Note: the PDK is modified. The flow below ran on ASAP7 with modified .lib files, in which the cells' delays, pin capacitances and power were randomly rescaled. The results are therefore not those of the original ASAP7. The other PDK files (.lef, .gds, wire RC) are unchanged.

`src/rtl/mod4_mode_sequencer_if.sv`:
```
// Command handshake between a mode-command initiator and mod4_mode_sequencer.
interface mod4_mode_sequencer_if #(
  parameter int HOLD_W = 4
);
  logic              cmd_valid;
  logic              cmd_ready;
  logic [1:0]        cmd_mode;
  logic [HOLD_W-1:0] cmd_hold;

  modport master (output cmd_valid, cmd_mode, cmd_hold, input cmd_ready);
  modport slave  (input cmd_valid, cmd_mode, cmd_hold, output cmd_ready);
endinterface

```
`src/rtl/mod4_mode_sequencer.sv`:
```
// Queues mode commands and plays each onto the D1/D2 pair for its hold count.
// state | meaning
// IDLE  | no active command, IDLE_MODE driven, pops as soon as the FIFO holds one
// HOLD  | active mode held on D1/D2, cnt counts remaining cycles down to 1
module mod4_mode_sequencer #(
  parameter int         DEPTH     = 4,
  parameter int         HOLD_W    = 4,
  parameter logic [1:0] IDLE_MODE = 2'b00
) (
  input  logic                      CLK1,
  input  logic                      RST,
  mod4_mode_sequencer_if.slave      cmd,
  output logic                      D1,
  output logic                      D2,
  output logic                      busy,
  output logic                      done,
  output logic [$clog2(DEPTH):0]    level
);

  localparam int PW = $clog2(DEPTH);
  localparam int LW = PW + 1;

  typedef enum logic {IDLE, HOLD} state_t;

  state_t            state, state_nxt;
  logic [1:0]        mem_mode [DEPTH];
  logic [HOLD_W-1:0] mem_hold [DEPTH];
  logic [PW-1:0]     wr_ptr, rd_ptr;
  logic [HOLD_W-1:0] cnt, cnt_nxt;
  logic [1:0]        mode_nxt;
  logic              busy_nxt, done_nxt;
  logic              push, pop, last;

  // ready depends only on registered level, never on cmd_valid
  assign cmd.cmd_ready = (level != LW'(DEPTH));
  assign push = cmd.cmd_valid & cmd.cmd_ready;
  assign last = (state == HOLD) && (cnt == HOLD_W'(1));
  assign pop  = (level != '0) && ((state == IDLE) || last);

  always_ff @(posedge CLK1 or negedge RST) begin
    if (!RST) begin
      wr_ptr <= '0;
      rd_ptr <= '0;
      level  <= '0;
    end else begin
      if (push) wr_ptr <= wr_ptr + PW'(1);
      if (pop)  rd_ptr <= rd_ptr + PW'(1);
      level <= level + LW'(push) - LW'(pop);
    end
  end

  always_ff @(posedge CLK1) begin
    if (push) begin
      mem_mode[wr_ptr] <= cmd.cmd_mode;
      mem_hold[wr_ptr] <= cmd.cmd_hold;
    end
  end

  always_ff @(posedge CLK1 or negedge RST) begin
    if (!RST) begin
      state    <= IDLE;
      cnt      <= '0;
      {D1, D2} <= IDLE_MODE;
      busy     <= 1'b0;
      done     <= 1'b0;
    end else begin
      state    <= state_nxt;
      cnt      <= cnt_nxt;
      {D1, D2} <= mode_nxt;
      busy     <= busy_nxt;
      done     <= done_nxt;
    end
  end

  always_comb begin
    state_nxt = state;
    if (pop)       state_nxt = HOLD;
    else if (last) state_nxt = IDLE;
  end

  // outputs are computed one cycle ahead and registered, so D1/D2 never glitch
  always_comb begin
    cnt_nxt  = cnt;
    mode_nxt = {D1, D2};
    if (pop) begin
      cnt_nxt  = (mem_hold[rd_ptr] == '0) ? HOLD_W'(1) : mem_hold[rd_ptr];
      mode_nxt = mem_mode[rd_ptr];
    end else if (last) begin
      cnt_nxt  = '0;
      mode_nxt = IDLE_MODE;
    end else if (state == HOLD) begin
      cnt_nxt  = cnt - HOLD_W'(1);
    end
    busy_nxt = (state_nxt == HOLD);
    done_nxt = (state_nxt == HOLD) && (cnt_nxt == HOLD_W'(1));
  end

endmodule

```
`src/flat_wrapper.sv`:
```
// flat-port wrapper written by rule: the top's interface ports become plain ports
module mod4_mode_sequencer_flat 
#(
  parameter int         DEPTH     = 4,
  parameter int         HOLD_W    = 4,
  parameter logic [1:0] IDLE_MODE = 2'b00
)
  (CLK1, RST, D1, D2, busy, done, level, cmd_cmd_valid, cmd_cmd_mode, cmd_cmd_hold, cmd_cmd_ready);
  mod4_mode_sequencer_if #(.HOLD_W(HOLD_W)) cmd_i ();
  input  logic CLK1;
  input  logic RST;
  output logic D1;
  output logic D2;
  output logic busy;
  output logic done;
  output logic [$clog2(DEPTH):0] level;
  input wire logic [$bits(cmd_i.cmd_valid)-1:0] cmd_cmd_valid;
  input wire logic [$bits(cmd_i.cmd_mode)-1:0] cmd_cmd_mode;
  input wire logic [$bits(cmd_i.cmd_hold)-1:0] cmd_cmd_hold;
  output wire logic [$bits(cmd_i.cmd_ready)-1:0] cmd_cmd_ready;
  assign cmd_i.cmd_valid = cmd_cmd_valid;
  assign cmd_i.cmd_mode = cmd_cmd_mode;
  assign cmd_i.cmd_hold = cmd_cmd_hold;
  assign cmd_cmd_ready = cmd_i.cmd_ready;
  mod4_mode_sequencer #(.DEPTH(DEPTH), .HOLD_W(HOLD_W), .IDLE_MODE(IDLE_MODE)) u_core (.CLK1(CLK1), .RST(RST), .cmd(cmd_i), .D1(D1), .D2(D2), .busy(busy), .done(done), .level(level));
endmodule
```
`config.mk`:
```
export PLATFORM = asap7
export DESIGN_NAME = mod4_mode_sequencer_flat
export DESIGN_NICKNAME = d
export VERILOG_FILES = /design/src/rtl/mod4_mode_sequencer_if.sv /design/src/rtl/mod4_mode_sequencer.sv /design/src/flat_wrapper.sv
export SDC_FILE = /design/constraint.sdc
export NUM_CORES = 1
export LEC_CHECK = 0
export ABC_AREA = 1
export BUFFER_PORTS_ARGS = -buffer_cell BUFx4_ASAP7_75t_R
export CAP_MARGIN = 5
export CORE_ASPECT_RATIO = 1.5
export CORE_MARGIN = 1.5
export CORE_UTILIZATION = 50
export CORNER = TC
export DETAILED_ROUTE_END_ITERATION = 10
export GPL_TIMING_DRIVEN = 0
export PLACE_DENSITY = 0.81
export SLEW_MARGIN = 20
export SYNTH_ARGS = -nofsm -noshare
export SYNTH_HDL_FRONTEND = slang
export SYNTH_SLANG_ARGS = --single-unit
export TC_NLDM_LIB_FILES = /design/modified/asap7sc7p5t_AO_RVT_TT_nldm_211120.lib /design/modified/asap7sc7p5t_INVBUF_RVT_TT_nldm_220122.lib /design/modified/asap7sc7p5t_OA_RVT_TT_nldm_211120.lib /design/modified/asap7sc7p5t_SIMPLE_RVT_TT_nldm_211120.lib /design/modified/asap7sc7p5t_SEQ_RVT_TT_nldm_220123.lib
```
`constraint.sdc`:
```
# times in ps, capacitances in fF
create_clock -name CLK1 -period 337 [get_ports CLK1]
set_clock_uncertainty 10 [all_clocks]
set_input_delay 50.55 -clock CLK1 [delete_from_list [all_inputs] [get_ports CLK1]]
set_output_delay 50.55 -clock CLK1 [all_outputs]
set_load 0.5 [all_outputs]
```
`asap7_excerpts/config.mk`:
```
# Excerpt of asap7/config.mk
# The design's config.mk overrides what is set with ?=.
export DONT_USE_CELLS          = *x1p*_ASAP7* *xp*_ASAP7*
export DONT_USE_CELLS          += SDF* ICG*
export MIN_ROUTING_LAYER       ?= M2
export MIN_CLK_ROUTING_LAYER   ?= M4
export MAX_ROUTING_LAYER       ?= M7
```
`asap7_excerpts/tech.lef`:
```
# Excerpt of asap7/lef/asap7_tech_1x_201209.lef
LAYER M1
  TYPE ROUTING ;
  DIRECTION VERTICAL ;
  PITCH 0.036 ;
  WIDTH 0.018 ;
END M1
LAYER M2
  TYPE ROUTING ;
  DIRECTION HORIZONTAL ;
  WIDTH 0.018 ;
  PITCH 0.045 0.036 ;
END M2
LAYER M3
  TYPE ROUTING ;
  DIRECTION VERTICAL ;
  PITCH 0.036 ;
  WIDTH 0.018 ;
END M3
LAYER M4
  TYPE ROUTING ;
  DIRECTION HORIZONTAL ;
  PITCH 0.048 ;
  WIDTH 0.024 ;
END M4
LAYER M5
  TYPE ROUTING ;
  DIRECTION VERTICAL ;
  PITCH 0.048 ;
  WIDTH 0.024 ;
END M5
LAYER M6
  TYPE ROUTING ;
  DIRECTION HORIZONTAL ;
  PITCH 0.064 ;
  WIDTH 0.032 ;
END M6
LAYER M7
  TYPE ROUTING ;
  DIRECTION VERTICAL ;
  PITCH 0.064 ;
  WIDTH 0.032 ;
  TYPE ROUTING ;
  DIRECTION VERTICAL ;
END M7
# Excerpt of asap7/lef/asap7sc7p5t_28_R_1x_220121a.lef
SITE asap7sc7p5t
  CLASS CORE ;
  SIZE 0.054 BY 0.270 ;
END asap7sc7p5t
```
`asap7_excerpts/setRC.tcl`:
```
# Excerpt of asap7/setRC.tcl
# kohm/um and fF/um, for estimates until the routed wires are extracted.
set_layer_rc -layer M2 -resistance 4.62311E-02 -capacitance 1.84542E-01
set_layer_rc -layer M3 -resistance 3.63251E-02 -capacitance 1.53955E-01
set_layer_rc -layer M4 -resistance 2.03083E-02 -capacitance 1.89434E-01
set_layer_rc -layer M5 -resistance 1.93005E-02 -capacitance 1.71593E-01
set_layer_rc -layer M6 -resistance 1.18619E-02 -capacitance 1.76146E-01
set_layer_rc -layer M7 -resistance 1.25311E-02 -capacitance 1.47030E-01
set_wire_rc -signal -resistance 3.23151E-02 -capacitance 1.73323E-01
set_wire_rc -clock -resistance 5.13971E-02 -capacitance 1.44549E-01
```
`asap7_excerpts/modified/cells.lib`:
```
/* modified .lib (not the original values) */
/* Excerpt of the modified library that the flow read. It holds, for a selection of cell families,
   the type with the most total area after synthesis of the first run. Some cells of the worst setup
   path after synthesis of the first run are included. Some of that path's arcs have their delay
   table, with only the index points near the path's slews and loads. Where several tables fit an
   arc's edges, the slowest sets its delay; tables that set no delay on this path are left out.
   Further tables are examples, with their first few index points only. Units and nominal
   conditions, the same in each file, are given once. Everything else is left out. */
/* /design/modified/asap7sc7p5t_AO_RVT_TT_nldm_211120.lib (modified) */
library (asap7sc7p5t_AO_RVT_TT_nldm_211120) {
  delay_model : table_lookup;
  capacitive_load_unit (1,ff);
  leakage_power_unit : "1pW";
  time_unit : "1ps";
  voltage_unit : "1V";
  nom_voltage : 0.7;
  lu_table_template (delay_template_7x7_x1) {
    variable_1 : input_net_transition;
    variable_2 : total_output_net_capacitance;
  }
  power_lut_template (power_template_7x7_x1) {
    variable_1 : input_transition_time;
    variable_2 : total_output_net_capacitance;
  }
  cell (AO21x1_ASAP7_75t_R) {
    area : 0.08748;
    leakage_power () {
      value : 162.586;
    }
    pin (Y) {
      direction : output;
      function : "(A1 * A2) + (B)";
      max_capacitance : 46.08;
      internal_power () {
        related_pin : "B";
        when : "(!A1 * !A2)";
        rise_power (power_template_7x7_x1) {
          index_1 ("5, 10");
          index_2 ("0.72, 1.44");
          values ( \
            "0.0677182, 0.0704344", \
            "0.064931, 0.0674938" \
          );
        }
      }
    }
    pin (A1) {
      direction : input;
      capacitance : 0.394778;
      rise_capacitance : 0.394778;
      fall_capacitance : 0.38871;
    }
    pin (A2) {
      direction : input;
      capacitance : 0.404714;
      rise_capacitance : 0.404714;
      fall_capacitance : 0.404423;
    }
    pin (B) {
      direction : input;
      capacitance : 0.405223;
      rise_capacitance : 0.400802;
      fall_capacitance : 0.405223;
    }
  }
  cell (AOI21x1_ASAP7_75t_R) {
    area : 0.11664;
    pin (Y) {
      direction : output;
      function : "(!A1 * !B) + (!A2 * !B)";
      max_capacitance : 23.04;
      timing () {
        related_pin : "A2";
        timing_sense : negative_unate;
        timing_type : combinational;
        cell_fall (delay_template_7x7_x1) {
          index_1 ("10, 20");
          index_2 ("0.36, 0.72");
          values ( \
            "6.72035, 7.67087", \
            "8.23088, 9.32016" \
          );
        }
      }
    }
    pin (A1) {
      direction : input;
      capacitance : 0.789889;
      rise_capacitance : 0.780169;
      fall_capacitance : 0.789889;
    }
    pin (A2) {
      direction : input;
      capacitance : 0.683935;
      rise_capacitance : 0.683935;
      fall_capacitance : 0.68335;
    }
    pin (B) {
      direction : input;
      capacitance : 0.805403;
      rise_capacitance : 0.805403;
      fall_capacitance : 0.804004;
    }
  }
}
/* /design/modified/asap7sc7p5t_INVBUF_RVT_TT_nldm_220122.lib (modified) */
library (asap7sc7p5t_INVBUF_RVT_TT_nldm_211120) {
  lu_table_template (delay_template_7x7_x1) {
    variable_1 : input_net_transition;
    variable_2 : total_output_net_capacitance;
  }
  cell (BUFx3_ASAP7_75t_R) {
    area : 0.08748;
    pin (Y) {
      direction : output;
      function : "A";
      max_capacitance : 92.16;
      timing () {
        related_pin : "A";
        timing_sense : positive_unate;
        timing_type : combinational;
        cell_fall (delay_template_7x7_x1) {
          index_1 ("10, 20");
          index_2 ("5.76, 11.52");
          values ( \
            "22.8642, 29.1364", \
            "26.2944, 32.4075" \
          );
        }
      }
    }
    pin (A) {
      direction : input;
      capacitance : 0.585519;
      rise_capacitance : 0.585519;
      fall_capacitance : 0.585496;
    }
  }
  cell (BUFx6f_ASAP7_75t_R) {
    area : 0.1458;
    leakage_power () {
      value : 425.643;
    }
    pin (Y) {
      direction : output;
      function : "A";
      max_capacitance : 184.32;
    }
    pin (A) {
      direction : input;
      capacitance : 1.11867;
      rise_capacitance : 1.11757;
      fall_capacitance : 1.11867;
    }
  }
  cell (INVx1_ASAP7_75t_R) {
    area : 0.04374;
    leakage_power () {
      value : 46.0429;
    }
    pin (Y) {
      direction : output;
      function : "!A";
      max_capacitance : 46.08;
      timing () {
        related_pin : "A";
        timing_sense : negative_unate;
        timing_type : combinational;
        cell_rise (delay_template_7x7_x1) {
          index_1 ("20, 40, 80");
          index_2 ("0.72, 1.44");
          values ( \
            "16.2305, 21.376", \
            "21.9659, 28.978", \
            "29.5173, 39.3726" \
          );
        }
      }
    }
    pin (A) {
      direction : input;
      capacitance : 0.483544;
      rise_capacitance : 0.483544;
      fall_capacitance : 0.483325;
    }
  }
}
/* /design/modified/asap7sc7p5t_OA_RVT_TT_nldm_211120.lib (modified) */
library (asap7sc7p5t_OA_RVT_TT_nldm_211120) {
  lu_table_template (delay_template_7x7_x1) {
    variable_1 : input_net_transition;
    variable_2 : total_output_net_capacitance;
  }
  cell (OAI22x1_ASAP7_75t_R) {
    area : 0.1458;
    leakage_power () {
      value : 283.27;
    }
    pin (Y) {
      direction : output;
      function : "(!A1 * !A2) + (!B1 * !B2)";
      max_capacitance : 46.08;
      timing () {
        related_pin : "A1";
        timing_sense : negative_unate;
        timing_type : combinational;
        cell_rise (delay_template_7x7_x1) {
          index_1 ("5, 10");
          index_2 ("0.72, 1.44, 2.88");
          values ( \
            "10.7371, 13.8108, 19.8123", \
            "12.0324, 15.1153, 21.1658" \
          );
        }
      }
    }
    pin (A1) {
      direction : input;
      capacitance : 1.07027;
      rise_capacitance : 1.05422;
      fall_capacitance : 1.07027;
    }
    pin (A2) {
      direction : input;
      capacitance : 1.2082;
      rise_capacitance : 1.2082;
      fall_capacitance : 1.20629;
    }
    pin (B1) {
      direction : input;
      capacitance : 0.978748;
      rise_capacitance : 0.977069;
      fall_capacitance : 0.978748;
    }
    pin (B2) {
      direction : input;
      capacitance : 1.12179;
      rise_capacitance : 1.12179;
      fall_capacitance : 1.1063;
    }
  }
}
/* /design/modified/asap7sc7p5t_SIMPLE_RVT_TT_nldm_211120.lib (modified) */
library (asap7sc7p5t_SIMPLE_RVT_TT_nldm_211120) {
  lu_table_template (delay_template_7x7_x1) {
    variable_1 : input_net_transition;
    variable_2 : total_output_net_capacitance;
  }
  power_lut_template (power_template_7x7_x1) {
    variable_1 : input_transition_time;
    variable_2 : total_output_net_capacitance;
  }
  cell (AND3x1_ASAP7_75t_R) {
    area : 0.08748;
    pin (Y) {
      direction : output;
      function : "(A * B * C)";
      max_capacitance : 46.08;
      timing () {
        related_pin : "C";
        timing_sense : positive_unate;
        timing_type : combinational;
        cell_rise (delay_template_7x7_x1) {
          index_1 ("10, 20, 40, 80");
          index_2 ("0.72, 1.44");
          values ( \
            "22.8273, 26.3451", \
            "24.4737, 27.9822", \
            "27.2014, 30.7961", \
            "31.3793, 35.0493" \
          );
        }
      }
    }
    pin (A) {
      direction : input;
      capacitance : 0.489497;
      rise_capacitance : 0.488955;
      fall_capacitance : 0.489497;
    }
    pin (B) {
      direction : input;
      capacitance : 0.459002;
      rise_capacitance : 0.459002;
      fall_capacitance : 0.449114;
    }
    pin (C) {
      direction : input;
      capacitance : 0.458401;
      rise_capacitance : 0.458401;
      fall_capacitance : 0.4476;
    }
  }
  cell (AND3x4_ASAP7_75t_R) {
    area : 0.20412;
    leakage_power () {
      value : 386.673;
    }
    pin (Y) {
      direction : output;
      function : "(A * B * C)";
      max_capacitance : 184.32;
    }
    pin (A) {
      direction : input;
      capacitance : 0.825776;
      rise_capacitance : 0.824601;
      fall_capacitance : 0.825776;
    }
    pin (B) {
      direction : input;
      capacitance : 0.79086;
      rise_capacitance : 0.79086;
      fall_capacitance : 0.760589;
    }
    pin (C) {
      direction : input;
      capacitance : 0.817377;
      rise_capacitance : 0.817377;
      fall_capacitance : 0.786227;
    }
  }
  cell (FAx1_ASAP7_75t_R) {
    area : 0.20412;
    leakage_power () {
      value : 314.04;
    }
    pin (CON) {
      direction : output;
      function : "(!A * !B) + (!A * !CI) + (!B * !CI)";
      max_capacitance : 46.08;
      timing () {
        related_pin : "CI";
        timing_sense : negative_unate;
        timing_type : combinational;
        when : "(A * !B)";
        cell_fall (delay_template_7x7_x1) {
          index_1 ("10, 20, 40");
          index_2 ("0.72, 1.44");
          values ( \
            "14.9919, 19.0644", \
            "17.941, 22.0391", \
            "23.2195, 28.195" \
          );
        }
      }
    }
    pin (SN) {
      direction : output;
      function : "(A * B * !CI) + (A * !B * CI) + (!A * B * CI) + (!A * !B * !CI)";
      max_capacitance : 46.08;
    }
    pin (A) {
      direction : input;
      capacitance : 1.53465;
      rise_capacitance : 1.53156;
      fall_capacitance : 1.53465;
    }
    pin (B) {
      direction : input;
      capacitance : 1.67724;
      rise_capacitance : 1.67652;
      fall_capacitance : 1.67724;
    }
    pin (CI) {
      direction : input;
      capacitance : 1.25535;
      rise_capacitance : 1.25353;
      fall_capacitance : 1.25535;
    }
  }
  cell (NAND2x1_ASAP7_75t_R) {
    area : 0.08748;
    leakage_power () {
      value : 121.343;
    }
    pin (Y) {
      direction : output;
      function : "(!A) + (!B)";
      max_capacitance : 46.08;
      timing () {
        related_pin : "B";
        timing_sense : negative_unate;
        timing_type : combinational;
        cell_rise (delay_template_7x7_x1) {
          index_1 ("20, 40, 80");
          index_2 ("0.72, 1.44");
          values ( \
            "14.1069, 17.7867", \
            "18.8425, 23.863", \
            "25.6019, 32.5383" \
          );
        }
      }
    }
    pin (A) {
      direction : input;
      capacitance : 0.930772;
      rise_capacitance : 0.930772;
      fall_capacitance : 0.896733;
    }
    pin (B) {
      direction : input;
      capacitance : 0.930911;
      rise_capacitance : 0.929512;
      fall_capacitance : 0.930911;
    }
  }
  cell (NOR2x1_ASAP7_75t_R) {
    area : 0.08748;
    leakage_power () {
      value : 70.574;
    }
    pin (Y) {
      direction : output;
      function : "(!A * !B)";
      max_capacitance : 46.08;
      timing () {
        related_pin : "B";
        timing_sense : negative_unate;
        timing_type : combinational;
        cell_fall (delay_template_7x7_x1) {
          index_1 ("20, 40");
          index_2 ("1.44, 2.88, 5.76");
          values ( \
            "16.4659, 22.0524, 32.5219", \
            "21.7276, 29.0868, 40.3971" \
          );
        }
      }
      internal_power () {
        related_pin : "B";
        rise_power (power_template_7x7_x1) {
          index_1 ("5, 10");
          index_2 ("0.72, 1.44, 2.88");
          values ( \
            "0.230362, 0.234877, 0.238121", \
            "0.223058, 0.230005, 0.231932" \
          );
        }
      }
    }
    pin (A) {
      direction : input;
      capacitance : 0.841142;
      rise_capacitance : 0.809544;
      fall_capacitance : 0.841142;
    }
    pin (B) {
      direction : input;
      capacitance : 0.854431;
      rise_capacitance : 0.854431;
      fall_capacitance : 0.852356;
    }
  }
  cell (OR2x2_ASAP7_75t_R) {
    area : 0.08748;
    leakage_power () {
      value : 186.231;
    }
    pin (Y) {
      direction : output;
      function : "(A) + (B)";
      max_capacitance : 92.16;
      timing () {
        related_pin : "A";
        timing_sense : positive_unate;
        timing_type : combinational;
        cell_rise (delay_template_7x7_x1) {
          index_1 ("5, 10, 20");
          index_2 ("1.44, 2.88");
          values ( \
            "17.7556, 20.9932", \
            "19.4486, 22.7015", \
            "22.6801, 25.891" \
          );
        }
      }
    }
    pin (A) {
      direction : input;
      capacitance : 0.435777;
      rise_capacitance : 0.426094;
      fall_capacitance : 0.435777;
    }
    pin (B) {
      direction : input;
      capacitance : 0.447857;
      rise_capacitance : 0.447857;
      fall_capacitance : 0.446821;
    }
  }
  cell (TIEHIx1_ASAP7_75t_R) {
    area : 0.04374;
    leakage_power () {
      value : 1.21003;
    }
    pin (H) {
      direction : output;
      function : "1";
    }
  }
  cell (XOR2x2_ASAP7_75t_R) {
    area : 0.16038;
    leakage_power () {
      value : 339.799;
    }
    pin (Y) {
      direction : output;
      function : "(A * !B) + (!A * B)";
      max_capacitance : 92.16;
      timing () {
        related_pin : "B";
        timing_sense : negative_unate;
        timing_type : combinational;
        when : "A";
        cell_rise (delay_template_7x7_x1) {
          index_1 ("10, 20, 40, 80");
          index_2 ("1.44, 2.88");
          values ( \
            "36.6741, 40.7301", \
            "40.3812, 44.4366", \
            "46.6688, 50.7946", \
            "55.6417, 59.6949" \
          );
        }
      }
    }
    pin (A) {
      direction : input;
      capacitance : 0.920837;
      rise_capacitance : 0.839147;
      fall_capacitance : 0.920837;
    }
    pin (B) {
      direction : input;
      capacitance : 0.972031;
      rise_capacitance : 0.972031;
      fall_capacitance : 0.964337;
    }
  }
}
/* /design/modified/asap7sc7p5t_SEQ_RVT_TT_nldm_220123.lib (modified) */
library (asap7sc7p5t_SEQ_RVT_TT_nldm_220123) {
  lu_table_template (delay_template_7x7) {
    variable_1 : input_net_transition;
    variable_2 : total_output_net_capacitance;
  }
  power_lut_template (passive_power_template_7x1) {
    variable_1 : input_transition_time;
  }
  cell (DFFASRHQNx1_ASAP7_75t_R) {
    area : 0.37908;
    pin (QN) {
      direction : output;
      function : "IQN";
      max_capacitance : 46.08;
      timing () {
        related_pin : "CLK";
        timing_sense : non_unate;
        timing_type : rising_edge;
        cell_fall (delay_template_7x7) {
          index_1 ("5, 10, 20");
          index_2 ("1.44, 2.88, 5.76");
          values ( \
            "52.3197, 60.4945, 72.5808", \
            "53.8721, 62.0509, 74.1371", \
            "56.8952, 65.0756, 77.1639" \
          );
        }
      }
    }
    pin (CLK) {
      direction : input;
      capacitance : 0.356432;
      rise_capacitance : 0.356432;
      fall_capacitance : 0.355044;
    }
    pin (D) {
      direction : input;
      capacitance : 0.432493;
      rise_capacitance : 0.432493;
      fall_capacitance : 0.430241;
    }
    pin (RESETN) {
      direction : input;
      capacitance : 0.569638;
      rise_capacitance : 0.569638;
      fall_capacitance : 0.567739;
    }
    pin (SETN) {
      direction : input;
      capacitance : 0.831176;
      rise_capacitance : 0.829475;
      fall_capacitance : 0.831176;
    }
    ff (IQN,IQNN) {
      clear : "!SETN";
      clocked_on : "CLK";
      next_state : "!D";
      preset : "!RESETN";
    }
  }
  cell (DFFHQNx1_ASAP7_75t_R) {
    area : 0.2916;
    leakage_power () {
      value : 197.574;
    }
    pin (QN) {
      direction : output;
      function : "IQN";
      max_capacitance : 46.08;
    }
    pin (CLK) {
      direction : input;
      capacitance : 0.365547;
      rise_capacitance : 0.36534;
      fall_capacitance : 0.365547;
      internal_power () {
        when : "(!D * !QN)";
        fall_power (passive_power_template_7x1) {
          index_1 ("5, 10, 20");
          values ( \
            "0.545145, 0.541885, 0.536281" \
          );
        }
      }
    }
    pin (D) {
      direction : input;
      capacitance : 0.430293;
      rise_capacitance : 0.430293;
      fall_capacitance : 0.427894;
    }
    ff (IQN,IQNN) {
      clocked_on : "CLK";
      next_state : "!D";
    }
  }
}
```
(results with the modified .lib)
Yosys cells after proc, flatten, opt, wreduce, memory -nomap -nowiden
Memories as Yosys holds them, arrays and structs flattened. Index checks and enable logic that the tools add are counted. Widths: inputs -> output; s select.

Flip-flop bits (word level): 15. Memory bits (writable): 24. Input bits: 9. Output and inout port bits: 8. Word-level logic and storage cells: 37. Memories kept: 2.

Memories: u_core.mem_hold (words 4, bits a word 4, read ports 1, clocked after Yosys merged registers in 0, write ports 1, RTL line mod4_mode_sequencer.sv:27) `logic [HOLD_W-1:0] mem_hold [DEPTH];`; u_core.mem_mode (words 4, bits a word 2, read ports 1, clocked after Yosys merged registers in 0, write ports 1, RTL line mod4_mode_sequencer.sv:26) `logic [1:0] mem_mode [DEPTH];`.

Add/sub/neg operators: 5. Equality and inequality tests: 3. Muxes and demuxes: 10. Bitwise logic cells: 2. Reductions and logical operators: 7.

Operators by type and width (number): $mux 4 (4); $eq 4x1->1 const B (2); $add 2x1->2 const B (2); $logic_not 4->1 (1); $mux 1 (4); $mux 2 (2); $sub 4x1->4 const B (1); $add 3x1->3 (1); $logic_and 1x1->1 (3); $ne 3x3->1 const B (1); $reduce_bool 3->1 (1); $sub 3x1->3 (1); $reduce_bool 2->1 (1); $and 1x1->1 (1); $logic_or 1x1->1 (1); $not 1->1 (1).

Depth between registers and ports, before layout
Gate-level depths: netlist of the first run.

Word-level depth: 7. Mapped depth: 9.

Worst setup path after synthesis of the first run
No wires, ideal clock.

Path kind: reg2reg. Start: register u_core.cnt[1]. End: register u_core.level[2]. Setup time: 17.0 ps. Arrival: 244.6 ps. Data required time: 310.0 ps. Slack: 65.3 ps. Stages on the path, launching flop included: 10. Path buffers: 1. Period minus slack after synthesis: 271.7 ps. Cells stage by stage: DFFASRHQNx1 -> INVx1 -> NOR2x1 -> NAND2x1 -> AOI21x1 -> BUFx3 -> NAND2x1 -> AND3x1 -> FAx1 -> XOR2x2.

Longest elaborated chain between the ends: 5.

Ends and longest elaborated chain: start: declaration (RTL line mod4_mode_sequencer.sv:29) `logic [HOLD_W-1:0] cnt, cnt_nxt;`; start signal: assignment (RTL line mod4_mode_sequencer.sv:68) `cnt <= cnt_nxt;`; $eq 4x1->1 (RTL line mod4_mode_sequencer.sv:37) `assign last = (state == HOLD) && (cnt == HOLD_W'(1));`; $logic_and 1x1->1 (RTL line mod4_mode_sequencer.sv:37); $logic_or 1x1->1 (RTL line mod4_mode_sequencer.sv:38) `assign pop = (level != '0) && ((state == IDLE) || last);`; $logic_and 1x1->1 (RTL line mod4_mode_sequencer.sv:38); $sub 3x1->3 (RTL line mod4_mode_sequencer.sv:48) `level <= level + LW'(push) - LW'(pop);`; end signal: assignment (RTL line mod4_mode_sequencer.sv:48); end: declaration (RTL line mod4_mode_sequencer.sv:17) `output logic [$clog2(DEPTH):0] level`.

Every way passes these cells. A chain may end at the register's enable or synchronous reset.

Final worst setup path of the first run
Start: register u_core.level[1]. End: register u_core.level[2].

Longest elaborated chain between the ends: 4.

Ends and longest elaborated chain: $ne 3x3->1 (RTL line mod4_mode_sequencer.sv:35) `assign cmd.cmd_ready = (level != LW'(DEPTH));`; $and 1x1->1 (RTL line mod4_mode_sequencer.sv:36) `assign push = cmd.cmd_valid & cmd.cmd_ready;`; $add 3x1->3 (RTL line mod4_mode_sequencer.sv:48); $sub 3x1->3 (*) (RTL line mod4_mode_sequencer.sv:48).

Mark *: on every way between the ends. The rest lies on a longest branch, timed or not.

Use of the excerpt's cells after synthesis of the first run
Instances and area: DFFHQNx1 (number 24, area 6.998 um^2); DFFASRHQNx1 (number 15, area 5.686 um^2); AO21x1 (number 34, area 2.974 um^2); NOR2x1 (number 29, area 2.537 um^2); AOI21x1 (number 16, area 1.866 um^2); NAND2x1 (number 20, area 1.750 um^2); BUFx6f (number 10, area 1.458 um^2); XOR2x2 (number 8, area 1.283 um^2); BUFx3 (number 11, area 0.962 um^2); INVx1 (number 18, area 0.787 um^2); AND3x4 (number 3, area 0.612 um^2); OAI22x1 (number 2, area 0.292 um^2); FAx1 (number 1, area 0.204 um^2); AND3x1 (number 2, area 0.175 um^2); OR2x2 (number 1, area 0.087 um^2); TIEHIx1 (number 1, area 0.044 um^2); other types (14) (number 36, area 4.214 um^2); all cells (number 231, area 31.930 um^2).

Slew, load and delay along the worst setup path after synthesis of the first run
No wires, ideal clock.

Path kind: reg2reg. Launch clock arrival: 0.0 ps.

Arc by arc: DFFASRHQNx1 (timing arc CLK->QN, transitions rise->fall, input transition 0.0 ps, load 2.02 fF, cell delay 54.1 ps, arrival at the output 54.1 ps); INVx1 (timing arc A->Y, transitions fall->rise, input transition 28.8 ps, load 0.85 fF, cell delay 19.9 ps, arrival at the output 73.9 ps); NOR2x1 (timing arc B->Y, transitions rise->fall, input transition 22.1 ps, load 1.61 fF, cell delay 17.7 ps, arrival at the output 91.6 ps); NAND2x1 (timing arc B->Y, transitions fall->rise, input transition 25.5 ps, load 0.68 fF, cell delay 15.2 ps, arrival at the output 106.9 ps); AOI21x1 (timing arc A2->Y, transitions rise->fall, input transition 15.6 ps, load 0.59 fF, cell delay 8.2 ps, arrival at the output 115.1 ps); BUFx3 (timing arc A->Y, transitions fall->fall, input transition 12.5 ps, load 7.70 fF, cell delay 25.8 ps, arrival at the output 140.9 ps); NAND2x1 (timing arc B->Y, transitions fall->rise, input transition 20.4 ps, load 1.39 fF, cell delay 17.6 ps, arrival at the output 158.5 ps); AND3x1 (timing arc C->Y, transitions rise->rise, input transition 24.1 ps, load 1.25 fF, cell delay 27.6 ps, arrival at the output 186.2 ps); FAx1 (timing arc CI->CON, transitions rise->fall, input transition 16.4 ps, load 0.96 fF, cell delay 18.3 ps, arrival at the output 204.4 ps); XOR2x2 (timing arc B->Y, transitions fall->rise, input transition 28.5 ps, load 0.43 fF, cell delay 40.2 ps, arrival at the output 244.6 ps).

Arrival: 244.6 ps. Data required time: 310.0 ps. Slack: 65.3 ps.

(results with the modified .lib)
==> impl_metrics.toml, run 1 <==
[routing]
wl_m2_um = 165
ant_nets = 0
wl_per_cell_um = 1.370
drt_iter0_drc = 31
wl_um = 467
vias = 1827
dr.pass1.iters = 2
topRoutingLayerUsed = "M5"
drc = 0
vias_per_cell = 5.358
routed-wl-m4_um = 19
routed-wl-m3_um = 265

[yosys]
synth.yosys.seq_area_share = 0.3973
yosys.cell_types.count = 30
synth_area_um2 = 31.93
netlist_top_cells_area = "DFFHQNx1 22%, DFFASRHQNx1 18%, AO21x1 9.3%"
ys.warnings.count = 1
synth_cells = 231
synth.largest_area_cell = "DFFHQNx1"
synth_top_area_frac = 0.2192
syn_avg_cell_area_um2 = 0.1382
synth_seq_cells = 39

[clock_network]
cts_buffers = 5
htree_levels = 2
cts_buffer_depth = 2
postCtsSetupBuffers = 0
cts.sinks = 39
clk_latency_ps = 48
ctsResizeCount = 0
cts_root_buffer = "BUFx2"
clkTransAtPathRegs_ps = 30
cts_tree = "done"

[sta]
setup_viol = 0
worstMarginPinSlew_ps = 59.41
max_freq_ghz = 3.482
slew_viol_final = 0
finalCriticalPeriod_ps = 287.2
fin_tns_setup_ps = 0
finalCritPeriodShare = 0.8522
rsz0062_at_grt = "false"
slew_headroom = 0.8143
finalHoldViolCount = 0

[setup_path]
ff2ff_path_depth = 7
critPathKind = "reg -> reg"
slowest_delay_ps = 73
critPathLaunch = "u_core.level[1]"
reg2reg_slack_ps = 50
cp_data_arrival_time_ps = 314
cp-end-kind = "flop"
path_cells = "AND3x1, AOI21x1, BUFx3, NAND2x1, AND3x1, FAx1, XOR2x2"
required_ps = 364
path_max_fanout = 9
crit_path_start_kind = "flop"
crit_slowest_cell = "DFFASRHQNx1"
reg2reg_to = "u_core.level[2]"
cpMostUsedCell = "AND3x1"
timing.rr.start = "u_core.level[1]"

[cells_and_area]
final_common_cell = "AO21x1"
final_cell_mix = "34 x AO21x1, 29 x NOR2x1, 24 x DFFHQNx1, 20 x NAND2x1, 19 x INVx1"
nets = 280
fin_util = 0.6067
fillers = 337
antenna_cells = 0
final_layout_size_suffix_gt1_frac = 0.3137
area_delta_synth_final_pct = 16.35

[grt]
track_usage = 0.05205
grt_first_pass_wirelength_um = 805
globalRoute.totalOverflow = 0
first_global_vias = 1875
grt_max_degree = 16

[place]
dp_hpwl_um = 373.9
io_buffer_count = 16
routabilityCongestion = 0.5032

[floorplan]
die_y_um = 12.79
core_um2 = 61.24
start_util = 0.5214
die_w_um = 9.524
fp.dieArea_um2 = 121.8
ios = 17
rows = 35

[min_path]
hp-class = "in -> async"

[power]
p_clk_frac = 0.089
p_int_uw = 542.2
p_sw_uw = 292.9
p_leak_nw = 30.85
sw_frac_of_total = 0.3507
seq_power_share = 0.353
pwr-share-comb = 0.558
vdd_drop_max_v = 0.004275
p_per_area_nw_per_um2 = 22480

[run_status]
status = "completed"

[flow_run]
cap_violations = 0
## through the flow
stage / power [mW] / std cells / setup WS [ps] / instance area, µm² / hold WS, ps
2_1_floorplan: 0.7064 / 245 / 65.31 / 32.54 / 21.50
3_3_place_gp: 0.7601 / 331 / 55.10 / 36.22 / 43.09
3_5_place_dp: 0.7687 / 331 / 48.66 / 36.22 / 42.48
4_1_cts: 0.8410 / 340 / 49.19 / 37.08 / 2.356
5_1_grt: 0.8727 / 341 / 39.22 / 37.15 / 15.44
6_report: 0.8352 / 341 / 49.79 / 37.15 / 18.64
## per-layer routing
metal / GRT usage / up-vias
M1: - / 773
M2: 0.09469 / 987
M3: 0.1197 / 51
M4: 0.01564 / 16
M5: 0.02033 / 0
M6: 0 / 0
M7: 0 / -
## power groups by stage
stage	sequential, mW	clock (mW)	combinational, mW
after floorplan	0.294	0	0.413
after global placement	0.299	0	0.461
after detailed placement	0.300	0	0.468
after CTS	0.295	0.0759	0.470
after global routing	0.299	0.0800	0.493
final	0.295	0.0744	0.466
## cell usage after synthesis
master and count:
BUFx3 11, XOR2x2 8, FAx1 1, AND2x2 5, AOI21x1 16, NOR2x1 29
TIEHIx1 1, AO21x1 34, OA21x2 2, NAND3x1 1, OAI22x1 2, AOI22x1 4
DFFHQNx1 24, INVx2 3, INVx1 18, AND2x4 3, OR2x2 1, XNOR2x2 1
BUFx12f 2, AOI211x1 1, NOR3x1 2, BUFx2 9, AND3x1 2, DFFASRHQNx1 15
OAI21x1 1, AND3x4 3, NAND2x2 1, INVx6 1, BUFx6f 10, NAND2x1 20
## cell type report
type	count	area, µm²	share of cell area
buffer	32	3.601	0.09694
multi-input combinational	137	14.52	0.3909
clock buffer	7	0.7436	0.02002
timing repair buffer	18	1.779	0.04788
clock inverter	1	0.04374	0.001177
sequential	39	12.68	0.3414
tap	70	2.041	0.05495
tie	15	0.6561	0.01766
inverter	22	1.079	0.02904
## state kept, by name, indices dropped and copies added, names as in the netlist
register,cells
u_core.cnt,4
u_core.mem_hold,16
u_core.wr_ptr,2
u_core.D2,1
u_core.rd_ptr,2
u_core.D1,1
u_core.done,1
u_core.mem_mode,8
u_core.level,3
u_core.busy,1
## worst max-delay path: cells and delay by family, from the launching register on
kind / cells / cell delay [ps]
xor gates and xnor gates: 1 / 41
adders and majority gates: 1 / 19
and+or+nand+nor: 3 / 93
AOI/OAI and AO/OA: 1 / 12
DFF: 1 / 73
buffers and inverters: 1 / 27
## worst max-delay path by stage
stage / endpoint / slack (ps) / cells after the start
floorplan: u_core.level[2] / 65 / 9
global placement: u_core.level[1] / 55 / 7
detailed placement: u_core.level[1] / 49 / 7
CTS: u_core.level[2] / 49 / 9
global route: u_core.level[1] / 39 / 8
finish: u_core.level[2] / 50 / 7
## cells by family (layout without fill, tap and decap cells)
group	count (synthesis)	count (layout)	synth area share
adders and majority gates	1	1	0.006393
buffers and inverters	54	80	0.1466
other	1	15	0.001370
xor gates and xnor gates	9	9	0.04521
AOI/OAI and AO/OA	60	60	0.1945
and+or+nand+nor	67	67	0.2087
DFF	39	39	0.3973
## what timing repair did
item / 4_1_cts / 5_1_grt
endpoints found under the hold margin: 15 / 7
hold buffers: 1 / 1
endpoints found under the setup margin: 0 / 0
No activity file was read; power rests on OpenSTA's default activity.
==> run 2: changes to the inputs <==
--- a/config.mk
+++ b/config.mk
@@ -10,7 +10,7 @@
 export CAP_MARGIN = 5
 export CORE_ASPECT_RATIO = 1.5
 export CORE_MARGIN = 1.5
-export CORE_UTILIZATION = 50
+export CORE_UTILIZATION = 54
 export CORNER = TC
 export DETAILED_ROUTE_END_ITERATION = 10
 export GPL_TIMING_DRIVEN = 0
(results with the modified .lib)
==> impl_metrics.toml, run 2 (synthesized netlist as in run 1, its figures left out) <==
[routing]
dr.pass1.iters = 2
topRoutingLayerUsed = "M5"
wl_per_cell_um = 1.337
vias_per_cell = 5.417
wl_um = 452
drt_iter0_drc = 15
wl_m2_um = 165
routed-wl-m4_um = 22
routed-wl-m3_um = 248
vias = 1831
ant_nets = 0
drc = 0

[cells_and_area]
area_delta_synth_final_pct = 15.85
regMostFlops = "u_core.mem_hold"
fin_util = 0.6433
final_layout_size_suffix_gt1_frac = 0.3111
final_cell_mix = "34 x AO21x1, 29 x NOR2x1, 24 x DFFHQNx1, 20 x NAND2x1, 19 x INVx1"
reg_top3 = "u_core.mem_hold (16), u_core.mem_mode (8), u_core.cnt (4)"
largest_reg_flops = 16
nets = 279
final_common_cell = "AO21x1"
antenna_cells = 0

[power]
seq_power_share = 0.355
p_per_area_nw_per_um2 = 22440
p_sw_uw = 290.5
vdd_drop_max_v = 0.003719
power_uw = 830.2
p_int_uw = 539.6
p_leak_nw = 30.71
pwr-share-comb = 0.559
sw_frac_of_total = 0.3500
p_clk_frac = 0.086

[place]
dp_hpwl_um = 361.9
routabilityCongestion = 0.5004
io_buffer_count = 16

[sta]
setup_viol = 0
finalCriticalPeriod_ps = 287.8
max_freq_ghz = 3.475
finalHoldViolCount = 0
slew_headroom = 0.8171
finalCritPeriodShare = 0.8539
rsz0062_at_grt = "false"
worstMarginPinSlew_ps = 58.51
fin_tns_setup_ps = 0
slew_viol_final = 0

[min_path]
hp-class = "in -> async"

[clock_network]
cts.sinks = 39
htree_levels = 2
cts_buffer_depth = 2
cts_root_buffer = "BUFx2"
clkTransAtPathRegs_ps = 27
cts_tree = "done"
cts_buffers = 5
clk_latency_ps = 47
ctsResizeCount = 0

[setup_path]
crit_path_start_kind = "flop"
critPathKind = "reg -> reg"
cpMostUsedCell = "NAND2x1"
crit_buf_inv = 2
required_ps = 358
crit_slowest_cell = "DFFASRHQNx1"
path_cells = "INVx1, NOR2x1, NAND2x1, AOI21x1, BUFx3, NAND2x1, AND3x1, FAx1, XOR2x2"
cp_data_arrival_time_ps = 309
cp-end-kind = "flop"
slowest_delay_ps = 63
crit_family = "simple AND/OR/NAND/NOR gates"
path_max_fanout = 9

[grt]
grt_first_pass_wirelength_um = 772
track_usage = 0.05190
globalRoute.totalOverflow = 0
grt_max_degree = 16
first_global_vias = 1785

[floorplan]
die_w_um = 9.278
start_util = 0.5553
core_um2 = 57.50
die_y_um = 12.42
rows = 34
ios = 17
fp.dieArea_um2 = 115.2

[run_status]
status = "completed"

[flow_run]
cap_violations = 0
-- run 2: cell types whose count changed in the layout (fill, tap and decap cells not counted) --
cell and change:
BUFx8 +1, BUFx2 -1, BUFx10 -1
-- run 2: timing repair --
| action | in CTS | in global routing |
|---|---|---|
| hold buffers | 1 | 0 |
| endpoints found under the hold margin | 15 | 0 |
| setup buffers | 0 | 0 |
-- run 2: path summary, 6_finish.rpt --
check                                 from                     to  slack [ps]  cells after the start
min reg2reg                      u_core.D2              u_core.D2          43                      1
min                                    RST       u_core.wr_ptr[0]           6                      2
max                          u_core.cnt[1]        u_core.level[2]          49                      9
max in group asynchronous              RST          u_core.cnt[2]         296                      2
max reg2reg                  u_core.cnt[1]        u_core.level[2]          49                      9
min in group CLK1          cmd_cmd_mode[1]  u_core.mem_mode[1][1]          30                      3
-- run 2: metrics by stage --
stage / cells / setup WS [ps] / area [µm²] / hold slack [ps]
after global routing: 338 / 37.17 / 36.99 / 4.684
after global placement: 329 / 55.02 / 36.16 / 42.90
after detailed placement: 329 / 53.03 / 36.16 / 43.32
after CTS: 338 / 48.80 / 36.99 / 6.256
final: 338 / 49.23 / 36.99 / 6.334
after floorplan: 245 / 65.31 / 32.54 / 21.50
-- run 2: layout make-up --
cell class	count	area (µm²)
clock inverter	1	0.04374
inverter	22	1.079
timing repair buffer	17	1.706
multi-input combinational	137	14.52
tap	68	1.983
clock buffer	7	0.7144
sequential	39	12.68
fill	308	20.51
buffer	32	3.601
tie	15	0.6561
-- run 2: power by group through the flow --
stage | logic, mW | clock network [mW] | registers, mW
after floorplan | 0.413 | 0 | 0.294
final | 0.464 | 0.0714 | 0.294
after CTS | 0.468 | 0.0721 | 0.295
after global placement | 0.461 | 0 | 0.300
after global routing | 0.491 | 0.0756 | 0.300
after detailed placement | 0.466 | 0 | 0.301
-- run 2: worst reg2reg max path, stage by stage (launching register included) --
cell and delay (ps):
DFFASRHQNx1 63, INVx1 21, NOR2x1 19, NAND2x1 16
AOI21x1 9, BUFx3 27, NAND2x1 21, AND3x1 29
FAx1 19, XOR2x2 41
-- run 2: per-layer routing --
layer / global-route usage / vias to the layer above
M5: 0.01795 / 0
M2: 0.09682 / 990
M4: 0.01402 / 14
M3: 0.1208 / 56
M7: 0 / -
M1: - / 771
M6: 0 / 0
